`src/rtl/lsu_pkg.sv`:
```
// Load/store unit shared definitions.
// Holds the FSM state enum, the funct3 size/sign encodings, the byte-enable
// width and two small decode helpers used by the top level.
package lsu_pkg;

    typedef enum logic [1:0] {
        S_IDLE   = 2'd0,
        S_ACCESS = 2'd1,
        S_DONE   = 2'd2
    } lsu_state_t;

    localparam logic [2:0] F3_B  = 3'b000;
    localparam logic [2:0] F3_H  = 3'b001;
    localparam logic [2:0] F3_W  = 3'b010;
    localparam logic [2:0] F3_BU = 3'b100;
    localparam logic [2:0] F3_HU = 3'b101;

    localparam int BE_W = 4;

    // Unsigned sizes only exist for loads; everything else outside B/H/W is illegal.
    function automatic logic f3_valid(input logic [2:0] f3, input logic wr);
        case (f3)
            F3_B, F3_H, F3_W: return 1'b1;
            F3_BU, F3_HU:     return !wr;
            default:          return 1'b0;
        endcase
    endfunction

    function automatic logic f3_misaligned(input logic [2:0] f3, input logic [1:0] off);
        case (f3)
            F3_H, F3_HU: return off[0];
            F3_W:        return |off;
            default:     return 1'b0;
        endcase
    endfunction

endpackage

```
`src/rtl/load_store_unit_if.sv`:
```
// Memory-side bus of the load/store unit.
// master (LSU): drives BusValid_o, BusWrite_o, BusAddr_o, BusWData_o, BusByteEn_o
//               and samples BusReady_i, BusRData_i.
// slave (memory): the mirror image.
interface load_store_unit_if
    import lsu_pkg::*;
#(
    parameter int DATA_WIDTH = 32,
    parameter int ADDR_WIDTH = 32
) ();
    logic                  BusValid_o;
    logic                  BusWrite_o;
    logic [ADDR_WIDTH-1:0] BusAddr_o;
    logic [DATA_WIDTH-1:0] BusWData_o;
    logic [BE_W-1:0]       BusByteEn_o;
    logic                  BusReady_i;
    logic [DATA_WIDTH-1:0] BusRData_i;

    modport master (
        output BusValid_o, BusWrite_o, BusAddr_o, BusWData_o, BusByteEn_o,
        input  BusReady_i, BusRData_i
    );

    modport slave (
        input  BusValid_o, BusWrite_o, BusAddr_o, BusWData_o, BusByteEn_o,
        output BusReady_i, BusRData_i
    );
endinterface

```
`src/rtl/lsu_align.sv`:
```
// Combinational lane steering for the load/store unit.
// Store side: replicates the right-aligned store data across lanes and builds
//   byte enables from size and byte offset.
// Load side: shifts the bus word down by the byte offset and sign/zero extends.
// Ports: i_st_* / o_st_* store path, i_ld_* / o_ld_data load path.
module lsu_align
    import lsu_pkg::*;
#(
    parameter int DATA_WIDTH = 32
) (
    input  logic [2:0]            i_st_funct3,
    input  logic [1:0]            i_st_off,
    input  logic [DATA_WIDTH-1:0] i_st_data,
    output logic [DATA_WIDTH-1:0] o_st_lanes,
    output logic [BE_W-1:0]       o_st_be,
    input  logic [2:0]            i_ld_funct3,
    input  logic [1:0]            i_ld_off,
    input  logic [DATA_WIDTH-1:0] i_ld_word,
    output logic [DATA_WIDTH-1:0] o_ld_data
);
    logic [DATA_WIDTH-1:0] w_shifted;

    assign w_shifted = i_ld_word >> {i_ld_off, 3'b000};

    always_comb begin
        o_st_lanes = i_st_data;
        o_st_be    = 4'b1111;
        case (i_st_funct3)
            F3_B: begin
                o_st_lanes = {(DATA_WIDTH/8){i_st_data[7:0]}};
                o_st_be    = 4'b0001 << i_st_off;
            end
            F3_H: begin
                o_st_lanes = {(DATA_WIDTH/16){i_st_data[15:0]}};
                o_st_be    = 4'b0011 << {i_st_off[1], 1'b0};
            end
            default: ;
        endcase
    end

    always_comb begin
        o_ld_data = w_shifted;
        case (i_ld_funct3)
            F3_B:  o_ld_data = {{(DATA_WIDTH-8){w_shifted[7]}}, w_shifted[7:0]};
            F3_H:  o_ld_data = {{(DATA_WIDTH-16){w_shifted[15]}}, w_shifted[15:0]};
            F3_BU: o_ld_data = {{(DATA_WIDTH-8){1'b0}}, w_shifted[7:0]};
            F3_HU: o_ld_data = {{(DATA_WIDTH-16){1'b0}}, w_shifted[15:0]};
            default: ;
        endcase
    end
endmodule

```
`src/rtl/load_store_unit.sv`:
```
// Load/store unit: turns an execute-stage memory request into a single word
// bus transaction and returns the extended load result.
// Ports: clk_i/rst_i (sync, active-high); MemReq_i, MemWrite_i, Funct3_i,
//   ALUResult_i, WriteData_i from execute; Stall_o, Done_o, ReadData_o,
//   Misaligned_o back to the pipeline; bus = memory side (master modport).
// Optional: LSU_MISALIGN_TRAP_EN turns misaligned accesses into a trap
//   (no bus access, Misaligned_o=1). Otherwise the low address bits that make
//   the access misaligned are cleared and the access proceeds.
module load_store_unit
    import lsu_pkg::*;
#(
    parameter int DATA_WIDTH = 32,
    parameter int ADDR_WIDTH = 32
) (
    input  logic                   clk_i,
    input  logic                   rst_i,
    input  logic                   MemReq_i,
    input  logic                   MemWrite_i,
    input  logic [2:0]             Funct3_i,
    input  logic [ADDR_WIDTH-1:0]  ALUResult_i,
    input  logic [DATA_WIDTH-1:0]  WriteData_i,
    output logic                   Stall_o,
    output logic                   Done_o,
    output logic [DATA_WIDTH-1:0]  ReadData_o,
    output logic                   Misaligned_o,
    load_store_unit_if.master      bus
);
    lsu_state_t            r_state, w_next;
    logic                  r_write;
    logic [2:0]            r_funct3;
    logic [1:0]            r_off;
    logic [ADDR_WIDTH-1:0] r_addr;
    logic [DATA_WIDTH-1:0] r_wdata;
    logic [BE_W-1:0]       r_be;
    logic [DATA_WIDTH-1:0] r_rdata;

    logic                  w_req_valid;
    logic                  w_trap;
    logic [1:0]            w_off;
    logic                  w_capture;
    logic                  w_accept;
    logic                  w_in_access;
    logic [DATA_WIDTH-1:0] w_st_lanes;
    logic [BE_W-1:0]       w_st_be;
    logic [DATA_WIDTH-1:0] w_ld_data;

    assign w_req_valid = f3_valid(Funct3_i, MemWrite_i);

`ifdef LSU_MISALIGN_TRAP_EN
    logic r_mis;
    assign w_trap = f3_misaligned(Funct3_i, ALUResult_i[1:0]);
    assign w_off  = ALUResult_i[1:0];
`else
    // Clear the offending offset bits: halfwords keep addr[1], words keep none.
    assign w_trap = 1'b0;
    always_comb begin
        w_off = ALUResult_i[1:0];
        case (Funct3_i)
            F3_H, F3_HU: w_off = {ALUResult_i[1], 1'b0};
            F3_W:        w_off = 2'b00;
            default: ;
        endcase
    end
`endif

    lsu_align #(.DATA_WIDTH(DATA_WIDTH)) u_align (
        .i_st_funct3 (Funct3_i),
        .i_st_off    (w_off),
        .i_st_data   (WriteData_i),
        .o_st_lanes  (w_st_lanes),
        .o_st_be     (w_st_be),
        .i_ld_funct3 (r_funct3),
        .i_ld_off    (r_off),
        .i_ld_word   (bus.BusRData_i),
        .o_ld_data   (w_ld_data)
    );

    always_ff @(posedge clk_i) begin
        if (rst_i) r_state <= S_IDLE;
        else       r_state <= w_next;
    end

    always_comb begin
        w_next    = r_state;
        Stall_o   = 1'b0;
        w_capture = 1'b0;
        w_accept  = 1'b0;
        case (r_state)
            S_IDLE: begin
                if (MemReq_i) begin
                    Stall_o   = 1'b1;
                    w_capture = 1'b1;
                    w_next    = (!w_req_valid || w_trap) ? S_DONE : S_ACCESS;
                end
            end
            S_ACCESS: begin
                Stall_o = 1'b1;
                if (bus.BusReady_i) begin
                    w_accept = 1'b1;
                    w_next   = S_DONE;
                end
            end
            S_DONE:  w_next = S_IDLE;
            default: w_next = S_IDLE;
        endcase
    end

    // Request is latched once so the bus stays stable while memory stalls.
    always_ff @(posedge clk_i) begin
        if (rst_i) begin
            r_write  <= 1'b0;
            r_funct3 <= '0;
            r_off    <= '0;
            r_addr   <= '0;
            r_wdata  <= '0;
            r_be     <= '0;
            r_rdata  <= '0;
        end else if (w_capture) begin
            r_write  <= MemWrite_i;
            r_funct3 <= Funct3_i;
            r_off    <= w_off;
            r_addr   <= {ALUResult_i[ADDR_WIDTH-1:2], 2'b00};
            r_wdata  <= w_st_lanes;
            r_be     <= w_st_be;
            r_rdata  <= '0;
        end else if (w_accept && !r_write) begin
            r_rdata  <= w_ld_data;
        end
    end

`ifdef LSU_MISALIGN_TRAP_EN
    // Invalid funct3 takes precedence: it reports no misalignment.
    always_ff @(posedge clk_i) begin
        if (rst_i)          r_mis <= 1'b0;
        else if (w_capture) r_mis <= w_req_valid & w_trap;
    end
    assign Misaligned_o = Done_o & r_mis;
`else
    assign Misaligned_o = 1'b0;
`endif

    assign w_in_access     = (r_state == S_ACCESS);
    assign Done_o          = (r_state == S_DONE);
    assign ReadData_o      = Done_o ? r_rdata : '0;

    assign bus.BusValid_o  = w_in_access;
    assign bus.BusWrite_o  = w_in_access & r_write;
    assign bus.BusAddr_o   = w_in_access ? r_addr  : '0;
    assign bus.BusWData_o  = w_in_access ? r_wdata : '0;
    assign bus.BusByteEn_o = w_in_access ? r_be    : '0;
endmodule

```
`src/flat_wrapper.sv`:
```
// flat-port wrapper written by rule: the top's interface ports become plain ports
module load_store_unit_flat import lsu_pkg::*;
#(
    parameter int DATA_WIDTH = 32,
    parameter int ADDR_WIDTH = 32
)
  (clk_i, rst_i, MemReq_i, MemWrite_i, Funct3_i, ALUResult_i, WriteData_i, Stall_o, Done_o, ReadData_o, Misaligned_o, bus_BusValid_o, bus_BusWrite_o, bus_BusAddr_o, bus_BusWData_o, bus_BusByteEn_o, bus_BusReady_i, bus_BusRData_i);
  load_store_unit_if #(.DATA_WIDTH(DATA_WIDTH), .ADDR_WIDTH(ADDR_WIDTH)) bus_i ();
  input  logic clk_i;
  input  logic rst_i;
  input  logic MemReq_i;
  input  logic MemWrite_i;
  input  logic [2:0] Funct3_i;
  input  logic [ADDR_WIDTH-1:0] ALUResult_i;
  input  logic [DATA_WIDTH-1:0] WriteData_i;
  output logic Stall_o;
  output logic Done_o;
  output logic [DATA_WIDTH-1:0] ReadData_o;
  output logic Misaligned_o;
  output wire logic [$bits(bus_i.BusValid_o)-1:0] bus_BusValid_o;
  output wire logic [$bits(bus_i.BusWrite_o)-1:0] bus_BusWrite_o;
  output wire logic [$bits(bus_i.BusAddr_o)-1:0] bus_BusAddr_o;
  output wire logic [$bits(bus_i.BusWData_o)-1:0] bus_BusWData_o;
  output wire logic [$bits(bus_i.BusByteEn_o)-1:0] bus_BusByteEn_o;
  input wire logic [$bits(bus_i.BusReady_i)-1:0] bus_BusReady_i;
  input wire logic [$bits(bus_i.BusRData_i)-1:0] bus_BusRData_i;
  assign bus_BusValid_o = bus_i.BusValid_o;
  assign bus_BusWrite_o = bus_i.BusWrite_o;
  assign bus_BusAddr_o = bus_i.BusAddr_o;
  assign bus_BusWData_o = bus_i.BusWData_o;
  assign bus_BusByteEn_o = bus_i.BusByteEn_o;
  assign bus_i.BusReady_i = bus_BusReady_i;
  assign bus_i.BusRData_i = bus_BusRData_i;
  load_store_unit #(.DATA_WIDTH(DATA_WIDTH), .ADDR_WIDTH(ADDR_WIDTH)) u_core (.clk_i(clk_i), .rst_i(rst_i), .MemReq_i(MemReq_i), .MemWrite_i(MemWrite_i), .Funct3_i(Funct3_i), .ALUResult_i(ALUResult_i), .WriteData_i(WriteData_i), .Stall_o(Stall_o), .Done_o(Done_o), .ReadData_o(ReadData_o), .Misaligned_o(Misaligned_o), .bus(bus_i));
endmodule
```
`config.mk`:
```
export PLATFORM = asap7
export DESIGN_NAME = load_store_unit_flat
export DESIGN_NICKNAME = d
export VERILOG_FILES = /design/src/rtl/lsu_pkg.sv /design/src/rtl/load_store_unit_if.sv /design/src/rtl/lsu_align.sv /design/src/rtl/load_store_unit.sv /design/src/flat_wrapper.sv
export SDC_FILE = /design/constraint.sdc
export NUM_CORES = 1
export LEC_CHECK = 0
export BUFFER_PORTS_ARGS = -buffer_cell BUFx4_ASAP7_75t_R
export CORE_UTILIZATION = 40
export CORNER = TC
export CTS_CLUSTER_DIAMETER = 40
export CTS_CLUSTER_SIZE = 40
export DETAILED_ROUTE_END_ITERATION = 12
export GPL_ROUTABILITY_DRIVEN = 0
export PLACE_DENSITY = 0.66
export SYNTH_ARGS = -nofsm -noshare
export SYNTH_HDL_FRONTEND = slang
export SYNTH_SLANG_ARGS = --single-unit
```
`constraint.sdc`:
```
# times in ps, capacitances in fF
create_clock -name clk_i -period 444 [get_ports clk_i]
set_input_delay 66.6 -clock clk_i [delete_from_list [all_inputs] [get_ports clk_i]]
set_output_delay 66.6 -clock clk_i [all_outputs]
set_load 3 [all_outputs]
```
==> impl_metrics.sql, run 1 <==
INSERT INTO impl_metrics (metric_group, metric, value, unit) VALUES
('status', 'run_status', 'completed', ''),
('detailed_routing', 'ant_nets', '0', ''),
('detailed_routing', 'top_layer', 'M5', ''),
('synthesis', 'mappedNetlistArea', '85.70', 'sq um'),
('critical_path', 'worst_path_dominant_cell_family', 'buffers and inverters', ''),
('detailed_routing', 'routed_wirelength', '2138', 'microns'),
('timing', 'final-max-slew-violation-count', '0', ''),
('global_routing', 'grt_pass1_wl', '3310', 'microns'),
('synthesis', 'postSynthCellCount', '671', ''),
('synthesis', 'ys_top_cells_by_count', '106 x DFFHQNx1_ASAP7_75t_R, 103 x NAND2x1_ASAP7_75t_R, 101 x NOR2x1_ASAP7_75t_R, 96 x OA211x2_ASAP7_75t_R, 62 x AO21x1_ASAP7_75t_R', ''),
('critical_path', 'timing.critical_path.slowest_stage_cell', 'DFFHQNx1_ASAP7_75t_R', ''),
('critical_path', 'cp_max_fo', '40', ''),
('timing', 'worst_pin_slew', '187.5', 'ps'),
('synthesis', 'synth_area_leaders', 'DFFHQNx1_ASAP7_75t_R 36%, OA211x2_ASAP7_75t_R 13%, NAND2x1_ASAP7_75t_R 11%', ''),
('clocking', 'tritoncts_num_sinks', '106', ''),
('power', 'irDropWorstVdd', '2.391', 'mV'),
('placed_design', 'dp_cells', '932', ''),
('die', 'floorplan.initialDensity', '0.4108', ''),
('critical_path', 'worstSetupEndpointType', 'output pin', ''),
('timing', 'achievable-frequency', '2468', 'MHz'),
('global_routing', 'globalRouteOverflowTotal', '0', ''),
('placed_design', 'dpl_worst_slack', '114.3', 'ps'),
('cells_and_area', 'final.fill_count', '1105', ''),
('placed_design', 'numPortBuffers', '205', ''),
('timing', 'fin_ws', '38.78', 'ps'),
('cells_and_area', 'insertedDiodeCount', '0', ''),
('die', 'floorplan.rows', '53', ''),
('timing', 'final_hold_viol_count', '0', ''),
('die', 'die-width', '16.64', 'microns'),
('synthesis', 'synth_top_area_share', '0.3607', ''),
('detailed_routing', 'route.detailed.vias_per_inst', '7.033', ''),
('timing', 'max_slew_margin', '0.4141', ''),
('synthesis', 'synth_cell_types', '33', ''),
('synthesis', 'synth-seq-cells', '106', ''),
('placed_design', 'place_hpwl', '1610', 'microns'),
('die', 'die_y', '16.64', 'microns'),
('clocking', 'cts-hold-fix-buffers', '0', ''),
('detailed_routing', 'vias', '6667', ''),
('cells_and_area', 'flow.area_growth_from_synthesis', '26.39', '%'),
('critical_path', 'timing.critical_path.from_type', 'flip-flop', ''),
('clocking', 'cts_tree', 'built', ''),
('timing', 'worst_clock_skew', '5.150', 'ps'),
('synthesis', 'synthesis.area_per_instance', '0.1277', 'sq um'),
('cells_and_area', 'fin_cells', '948', ''),
('detailed_routing', 'drt-initial-drc-count', '195', ''),
('global_routing', 'maximum_number_of_pins_on_one_net_before_global_route_repair', '57', ''),
('detailed_routing', 'drtPass1Iterations', '3', ''),
('synthesis', 'synth-seq-area-share', '0.3607', ''),
('critical_path', 'worstPathCellList', 'INVx2 -> NAND2x2 -> BUFx6f -> NOR2x1 -> BUFx4', ''),
('critical_path', 'worst_path_largest_cell_delay', '72', 'ps'),
('cells_and_area', 'layout.nets', '941', ''),
('clocking', 'root_buffer', 'BUFx4_ASAP7_75t_R', ''),
('timing', 'final-setup-viol-count', '0', ''),
('critical_path', 'path_class', 'flip-flop to output pin', ''),
('synthesis', 'synth_most_common_cell', 'DFFHQNx1_ASAP7_75t_R', ''),
('clocking', 'cts.reportedPaths.clkPinSlew', '37', 'ps'),
('detailed_routing', 'wirelength_m2', '855', 'microns'),
('die', 'die_area', '276.8', 'sq um'),
('detailed_routing', 'wl_m3', '948', 'microns'),
('clocking', 'post_cts_resized', '0', ''),
('detailed_routing', 'routed_len_inst', '2.255', 'microns'),
('die', 'io_pins', '209', ''),
('synthesis', 'synth_top_flop_cell', 'DFFHQNx1_ASAP7_75t_R', ''),
('timing', 'setup-tns-final', '0', 'ps'),
('critical_path', 'cp_num_buf_inv', '3', ''),
('global_routing', 'via_count_of_the_first_global_routing_pass', '6331', ''),
('min_path', 'min_path_type', 'primary input to flip-flop', ''),
('timing', 'grt_setup_unrepaired', 'false', ''),
('timing', 'timing.final.crit_period', '405.2', 'ps'),
('clocking', 'clock_tree.buffer_depth', '2', ''),
('global_routing', 'grtUsageTotal', '0.09168', '');
area by class of cell:
class	count	area, sq um	area share
Multi-Input combinational cell	473	48.26	0.4456
Sequential cell	106	30.91	0.2854
Timing Repair Buffer	214	21.83	0.2015
Tap cell	106	3.091	0.02854
Inverter	30	1.458	0.01346
Clock buffer	10	1.356	0.01252
Clock inverter	6	1.283	0.01185
Tie cell	3	0.1312	0.001211
state kept, by name (all words and copies together) (netlist names):
name	flops
u_core.r_rdata	32
u_core.r_wdata	32
u_core.r_addr	30
u_core.r_be	4
u_core.r_funct3	3
u_core.r_off	2
u_core.r_state	2
u_core.r_write	1
path summary, 6_finish.rpt:
kind | from | endpoint | slack, ps | depth (start not counted)
hold / removal | ALUResult_i[25] | u_core.r_addr[25] | 28 | 2
hold reg to reg | u_core.r_wdata[22] | u_core.r_wdata[22] | 60 | 1
setup / recovery | u_core.r_state[0] | bus_BusWData_o[1] | 39 | 5
setup reg to reg | u_core.r_off[1] | u_core.r_rdata[25] | 112 | 5
cells by family after synthesis:
kind of cell | Yosys count | synth area share
compound gates | 214 | 0.2913
flops | 106 | 0.3607
simple gates | 259 | 0.2719
other cells | 1 | 0.0005104
buf+inv | 91 | 0.07571
layout by cell type (no fill, tap or decap), drive strengths merged, types with 10 or more instances in the layout:
cell type,Yosys,routed
INV,30,33
AOI211,18,18
DFFHQN,106,106
OR2,10,10
AO21,62,62
AND2,30,30
NOR2,101,101
NAND2,105,105
OA211,96,96
AOI21,11,11
BUF,61,224
metrics by stage:
stage / power (uW) / utilization / instance area [sq um] / hold WS, ps
2_1_floorplan: 471.0 / - / 85.79 / 58.61
3_3_place_gp: 512.1 / 0.5065 / 105.7 / 60.79
3_5_place_dp: 513.7 / 0.5065 / 105.7 / 60.34
4_1_cts: 686.0 / 0.5191 / 108.3 / 26.84
5_1_grt: 703.5 / 0.5191 / 108.3 / 21.64
6_report: 685.0 / 0.5191 / 108.3 / 28.25
per-layer routing:
layer / vias up / global-route usage
M5: 0 / 0.03409
M7: - / 0
M6: 0 / 0
M2: 3497 / 0.2145
M1: 2626 / -
M3: 422 / 0.1659
M4: 122 / 0.03728
where the power goes:
group | internal, uW | total, uW | switching [uW]
Sequential | 308 | 329 | 20.9
Clock | 70.2 | 183 | 113
Combinational | 87.3 | 173 | 85.7
Total | 466 | 685 | 219
No activity file was read; power rests on OpenSTA's default activity.
==> run 2: changes to the inputs <==
--- a/config.mk
+++ b/config.mk
@@ -12,7 +12,7 @@
 export CTS_CLUSTER_SIZE = 40
 export DETAILED_ROUTE_END_ITERATION = 12
 export GPL_ROUTABILITY_DRIVEN = 0
-export PLACE_DENSITY = 0.66
+export PLACE_DENSITY = 0.69
 export SYNTH_ARGS = -nofsm -noshare
 export SYNTH_HDL_FRONTEND = slang
 export SYNTH_SLANG_ARGS = --single-unit
==> impl_metrics.sql, run 2 (synthesis gave the netlist of run 1 again) <==
INSERT INTO impl_metrics (metric_group, metric, value, unit) VALUES
('cells_and_area', 'fin_cells', '948', ''),
('detailed_routing', 'routed_len_inst', '2.248', 'microns'),
('global_routing', 'maximum_number_of_pins_on_one_net_before_global_route_repair', '61', ''),
('critical_path', 'timing.critical_path.arrival', '320', 'ps'),
('timing', 'setup-tns-final', '0', 'ps'),
('power', 'cell_leakage_power', '0.1010', 'uW'),
('timing', 'worst_pin_slew', '189.5', 'ps'),
('clocking', 'cts_tree', 'built', ''),
('critical_path', 'timing.reg2reg.worst_path_depth', '8', ''),
('die', 'floorplan.initialDensity', '0.4108', ''),
('detailed_routing', 'drtPass1Iterations', '4', ''),
('critical_path', 'worst-r2r-setup-slack', '108', 'ps'),
('timing', 'timing.final.crit_period', '386.2', 'ps'),
('critical_path', 'timing.critical_path.from_type', 'flip-flop', ''),
('clocking', 'cts.htree.levels', '3', ''),
('cells_and_area', 'most_common_cell_after_layout_fill_and_taps_aside', 'BUFx4_ASAP7_75t_R', ''),
('global_routing', 'globalRouteOverflowTotal', '0', ''),
('flow_run', 'timing.max_cap.violations', '0', ''),
('clocking', 'post-cts-setup-buffer-count', '0', ''),
('critical_path', 'cp_max_fo', '33', ''),
('power', 'power_per_cell_area', '6453', 'mW/mm^2'),
('clocking', 'tritoncts_num_sinks', '106', ''),
('global_routing', 'm4_usage', '0.04779', ''),
('critical_path', 'required', '377', 'ps'),
('detailed_routing', 'routed_wirelength', '2131', 'microns'),
('critical_path', 'crit-reg2reg-capture', 'u_core.r_rdata[18]', ''),
('detailed_routing', 'drt_drc_violations_left', '0', ''),
('placed_design', 'place_hpwl', '1609', 'microns'),
('critical_path', 'crit-reg2reg-launch', 'u_core.r_state[0]', ''),
('min_path', 'worst_hold_path.num_cells', '3', ''),
('die', 'die-width', '16.64', 'microns'),
('global_routing', 'grt_pass1_wl', '3334', 'microns'),
('global_routing', 'grtUsageTotal', '0.09216', ''),
('min_path', 'holdCritStartpoint', 'bus_BusReady_i', ''),
('die', 'die_y', '16.64', 'microns'),
('timing', 'final_hold_viol_count', '0', ''),
('cells_and_area', 'flow.area_growth_from_synthesis', '26.45', '%'),
('clocking', 'cts-hold-fix-buffers', '0', ''),
('placed_design', 'dp_cells', '932', ''),
('cells_and_area', 'reg_top3', 'u_core.r_rdata x32, u_core.r_wdata x32, u_core.r_addr x30', ''),
('die', 'core', '208.6', 'sq um'),
('detailed_routing', 'vias', '6704', ''),
('critical_path', 'worstSetupEndpointType', 'output pin', ''),
('status', 'run_status', 'completed', ''),
('detailed_routing', 'drt-initial-drc-count', '238', ''),
('cells_and_area', 'post_route_cells_drive_above_1_share', '0.4561', ''),
('timing', 'post-route-period-util', '0.8698', ''),
('cells_and_area', 'final_cell_mix', '214 x BUFx4_ASAP7_75t_R, 106 x DFFHQNx1_ASAP7_75t_R, 103 x NAND2x1_ASAP7_75t_R', ''),
('global_routing', 'via_count_of_the_first_global_routing_pass', '6375', ''),
('clocking', 'root_buffer', 'BUFx4_ASAP7_75t_R', ''),
('cells_and_area', 'final_cell_area_excluding_filler_cells', '108.4', 'sq um'),
('timing', 'max_slew_margin', '0.4079', ''),
('clocking', 'clock_tree.buffer_depth', '2', ''),
('global_routing', 'm3_use_gr', '0.1672', ''),
('global_routing', 'global_route.peak_usage_layer', 'M2', ''),
('die', 'die_area', '276.8', 'sq um'),
('timing', 'final-setup-viol-count', '0', ''),
('min_path', 'worst_hold_path.endpoint', 'u_core.r_state[0]', ''),
('global_routing', 'use_m2', '0.2090', ''),
('power', 'irDropWorstVdd', '2.654', 'mV'),
('die', 'floorplan.rows', '53', ''),
('cells_and_area', 'final.fill_count', '1060', ''),
('placed_design', 'placement.cell_area', '105.8', 'sq um'),
('timing', 'worst_clock_skew', '4.725', 'ps'),
('die', 'io_pins', '209', ''),
('critical_path', 'path_class', 'flip-flop to output pin', ''),
('cells_and_area', 'insertedDiodeCount', '0', ''),
('placed_design', 'numPortBuffers', '205', ''),
('clocking', 'cts.reportedPaths.clkPinSlew', '33', 'ps'),
('timing', 'final-max-slew-violation-count', '0', ''),
('timing', 'achievable-frequency', '2589', 'MHz'),
('timing', 'worst_hold_slack', '30.52', 'ps'),
('clocking', 'post_cts_resized', '0', ''),
('detailed_routing', 'ant_nets', '0', ''),
('clocking', 'tritoncts.num_buffers', '9', ''),
('clocking', 'worstSkewPairLatency', '68', 'ps'),
('min_path', 'min_path_type', 'primary input to flip-flop', ''),
('cells_and_area', 'layout.nets', '941', ''),
('timing', 'grt_setup_unrepaired', 'false', ''),
('detailed_routing', 'route.detailed.vias_per_inst', '7.072', '');
run 2: through the flow:
step,utilization,setup WS [ps],power [uW]
6_report,0.5194,57.79,699.4
5_1_grt,0.5194,38.34,718.9
4_1_cts,0.5194,54.85,702.4
3_5_place_dp,0.5071,109.1,514.1
3_3_place_gp,0.5071,111.5,512.1
2_1_floorplan,-,158.6,471.0
run 2: area by class of cell:
class / instances / area, sq um / area share
clock buffers: 11 / 1.793 / 0.01655
clock inverters: 5 / 0.7873 / 0.007265
repair buffers: 214 / 21.94 / 0.2025
flip-flops and latches: 106 / 30.91 / 0.2852
inverters: 30 / 1.458 / 0.01345
tie cells: 3 / 0.1312 / 0.001211
multi-input cells: 473 / 48.26 / 0.4453
well taps: 106 / 3.091 / 0.02852
run 2: worst max path at each step:
stage,startpoint,end,slack [ps],cells after the start
finish,u_core.r_state[1],ReadData_o[12],58,5
detailed placement,MemReq_i,u_core.r_rdata[25],109,5
global route,u_core.r_state[1],ReadData_o[12],38,5
floorplan,u_core.r_state[0],bus_BusAddr_o[26],159,5
global placement,MemReq_i,u_core.r_rdata[24],111,5
CTS,u_core.r_state[1],ReadData_o[17],55,5
run 2: worst max-delay path, stage by stage (launching register included):
cell and delay, ps:
DFFHQNx1_ASAP7_75t_R 77, INVx1_ASAP7_75t_R 22, NAND2x1_ASAP7_75t_R 15, BUFx3_ASAP7_75t_R 57, NOR2x1_ASAP7_75t_R 25, BUFx4_ASAP7_75t_R 35
run 2: metal layers:
layer	part of all wire	routed length [microns]	vias up
M7	0	0	-
M4	0.12	266	103
M3	0.44	941	444
M6	0	0	0
M1	-	-	2626
M5	0.044	94	0
M2	0.39	828	3531
run 2: report_power, final:
part / internal [uW] / switching [uW]
combinational: 87.6 / 87.0
clock: 89.8 / 107
sequential: 308 / 19.5
total: 486 / 214
==> run 3: changes to the inputs <==
--- a/config.mk
+++ b/config.mk
@@ -6,13 +6,13 @@
 export NUM_CORES = 1
 export LEC_CHECK = 0
 export BUFFER_PORTS_ARGS = -buffer_cell BUFx4_ASAP7_75t_R
-export CORE_UTILIZATION = 40
+export CORE_UTILIZATION = 23
 export CORNER = TC
 export CTS_CLUSTER_DIAMETER = 40
 export CTS_CLUSTER_SIZE = 40
 export DETAILED_ROUTE_END_ITERATION = 12
 export GPL_ROUTABILITY_DRIVEN = 0
-export PLACE_DENSITY = 0.69
+export PLACE_DENSITY = 0.48
 export SYNTH_ARGS = -nofsm -noshare
 export SYNTH_HDL_FRONTEND = slang
 export SYNTH_SLANG_ARGS = --single-unit
==> constraint.sdc (replaced) <==
# times in ps, capacitances in fF
create_clock -name clk_i -period 350 [get_ports clk_i]
set_input_delay 52.5 -clock clk_i [delete_from_list [all_inputs] [get_ports clk_i]]
set_output_delay 52.5 -clock clk_i [all_outputs]
set_load 3 [all_outputs]
==> impl_metrics.sql, run 3 (synthesis gave the netlist of run 1 again) <==
INSERT INTO impl_metrics (metric_group, metric, value, unit) VALUES
('status', 'run_status', 'completed', ''),
('timing', 'max_slew_margin', '0.5520', ''),
('die', 'die_y', '21.30', 'microns'),
('cells_and_area', 'most_common_cell_after_layout_fill_and_taps_aside', 'BUFx4_ASAP7_75t_R', ''),
('placed_design', 'place_hpwl', '1775', 'microns'),
('critical_path', 'timing.critical_path.slowest_stage_cell', 'DFFHQNx1_ASAP7_75t_R', ''),
('clocking', 'cts.reportedPaths.clkPinSlew', '31', 'ps'),
('critical_path', 'timing.critical_path.arrival', '292', 'ps'),
('power', 'power_per_cell_area', '7942', 'mW/mm^2'),
('flow_run', 'timing.max_cap.violations', '0', ''),
('timing', 'post-route-period-util', '0.9834', ''),
('placed_design', 'numPortBuffers', '205', ''),
('clocking', 'tritoncts_num_sinks', '106', ''),
('cells_and_area', 'final_cell_area_excluding_filler_cells', '114.5', 'sq um'),
('critical_path', 'worstPathCellList', 'BUFx3 -> NAND2x2 -> BUFx24 -> BUFx3 -> NOR2x2 -> BUFx4', ''),
('global_routing', 'via_count_of_the_first_global_routing_pass', '6350', ''),
('detailed_routing', 'routed_len_inst', '2.506', 'microns'),
('detailed_routing', 'ant_nets', '0', ''),
('timing', 'worst_clock_skew', '4.822', 'ps'),
('timing', 'grt_setup_unrepaired', 'true', ''),
('cells_and_area', 'flow.area_growth_from_synthesis', '33.60', '%'),
('power', 'cell_leakage_power', '0.1110', 'uW'),
('cells_and_area', 'reg_top3', 'u_core.r_rdata x32, u_core.r_wdata x32, u_core.r_addr x30', ''),
('cells_and_area', 'layout.nets', '968', ''),
('critical_path', 'cp_num_buf_inv', '4', ''),
('cells_and_area', 'post_route_cells_drive_above_1_share', '0.4988', ''),
('clocking', 'cts-hold-fix-buffers', '0', ''),
('critical_path', 'path_common_cell', 'BUFx3_ASAP7_75t_R', ''),
('clocking', 'cts_tree', 'built', ''),
('placed_design', 'dpl_worst_slack', '61.01', 'ps'),
('die', 'floorplan.rows', '71', ''),
('detailed_routing', 'route.detailed.vias_per_inst', '6.614', ''),
('timing', 'final_hold_viol_count', '0', ''),
('clocking', 'worstSkewPairLatency', '70', 'ps'),
('global_routing', 'grtUsageTotal', '0.06534', ''),
('die', 'die_area', '453.8', 'sq um'),
('critical_path', 'worstSetupEndpointType', 'output pin', ''),
('clocking', 'root_buffer', 'BUFx4_ASAP7_75t_R', ''),
('clocking', 'tritoncts.num_buffers', '9', ''),
('die', 'core', '368.5', 'sq um'),
('global_routing', 'globalRouteOverflowTotal', '0', ''),
('die', 'die-width', '21.30', 'microns'),
('detailed_routing', 'drt-initial-drc-count', '102', ''),
('detailed_routing', 'drtPass1Iterations', '4', ''),
('die', 'floorplan.initialDensity', '0.2326', ''),
('timing', 'final-setup-viol-count', '0', ''),
('timing', 'final-max-slew-violation-count', '0', ''),
('clocking', 'clock_tree.buffer_depth', '2', ''),
('power', 'irDropWorstVdd', '1.959', 'mV'),
('critical_path', 'worst_path_dominant_cell_family', 'buffers and inverters', ''),
('timing', 'fin_ws', '5.801', 'ps'),
('placed_design', 'placement.cell_area', '107.2', 'sq um'),
('clocking', 'cts.htree.levels', '3', ''),
('critical_path', 'required', '298', 'ps'),
('die', 'io_pins', '209', ''),
('cells_and_area', 'final.fill_count', '1780', ''),
('power', 'p_total', '909.3', 'uW'),
('cells_and_area', 'insertedDiodeCount', '0', ''),
('placed_design', 'dp_cells', '970', ''),
('global_routing', 'grt_pass1_wl', '3666', 'microns'),
('critical_path', 'cp_max_fo', '15', ''),
('cells_and_area', 'final_cell_mix', '202 x BUFx4_ASAP7_75t_R, 106 x DFFHQNx1_ASAP7_75t_R, 102 x NAND2x1_ASAP7_75t_R', ''),
('critical_path', 'worst_path_largest_cell_delay', '70', 'ps'),
('timing', 'worst_pin_slew', '143.4', 'ps'),
('detailed_routing', 'routed_wirelength', '2531', 'microns'),
('detailed_routing', 'drt_drc_violations_left', '0', ''),
('global_routing', 'maximum_number_of_pins_on_one_net_before_global_route_repair', '67', ''),
('timing', 'achievable-frequency', '2905', 'MHz'),
('critical_path', 'timing.critical_path.from_type', 'flip-flop', ''),
('timing', 'timing.final.crit_period', '344.2', 'ps'),
('critical_path', 'path_class', 'flip-flop to output pin', ''),
('min_path', 'min_path_type', 'primary input to flip-flop', ''),
('detailed_routing', 'vias', '6680', ''),
('cells_and_area', 'fin_cells', '1010', '');
-- run 3: worst register-to-register path, stage delays in order, from the launching register on --
cell and delay [ps]:
DFFHQNx1_ASAP7_75t_R 70, BUFx3_ASAP7_75t_R 29, NAND2x2_ASAP7_75t_R 18, BUFx3_ASAP7_75t_R 24, INVx3_ASAP7_75t_R 9, NAND3x1_ASAP7_75t_R 18
BUFx6f_ASAP7_75t_R 46, AO21x1_ASAP7_75t_R 51, OA211x2_ASAP7_75t_R 26
-- run 3: final timing paths --
check                                   startpoint                  to  slack (ps)  cells past startpoint
worst max register to register   u_core.r_state[1]  u_core.r_rdata[20]          48                      8
worst min register to register  u_core.r_wdata[23]  u_core.r_wdata[23]          61                      1
worst min-delay path                bus_BusReady_i   u_core.r_state[0]          15                      3
worst max-delay path             u_core.r_state[1]   bus_BusWData_o[2]           6                      6
-- run 3: metrics by stage --
step	hold slack (ps)	TNS, ps	utilization
4_1_cts	10.91	0	0.2991
2_1_floorplan	58.61	0	-
5_1_grt	6.455	-235.0	0.3107
3_5_place_dp	60.02	0	0.2909
6_report	15.37	0	0.3107
3_3_place_gp	61.34	0	0.2909
-- run 3: repair_timing --
| action | in CTS | in global routing |
|---|---|---|
| pin swaps | 1 | 3 |
| gates cloned | 1 | 5 |
| endpoints found under the setup margin | 72 | 64 |
| setup buffers | 2 | 17 |
| resized for setup | 3 | 49 |
-- run 3: metal layers --
metal,track usage,wire (microns),share of wire,vias up
M7,0,0,0,-
M1,-,-,-,2679
M6,0,0,0,0
M3,0.1064,1029,0.41,356
M5,0.03019,152,0.060,0
M4,0.03488,264,0.10,122
M2,0.1538,1085,0.43,3523
-- run 3: cell type report --
class,count,area (sq um),share of cell area
Sequential cell,106,30.91,0.2700
Clock inverter,1,0.1021,0.0008914
Multi-Input combinational cell,473,49.60,0.4332
Clock buffer,14,2.187,0.01910
Tie cell,3,0.1312,0.001146
Timing Repair Buffer,241,25.97,0.2268
Inverter,30,1.458,0.01273
Tap cell,142,4.141,0.03616
-- run 3: report_power, final --
part | switching, uW | internal [uW] | leakage, uW
Clock | 125 | 125 | 0.00315
Combinational | 118 | 124 | 0.0840
Sequential | 25.9 | 391 | 0.0238
Total | 269 | 640 | 0.111
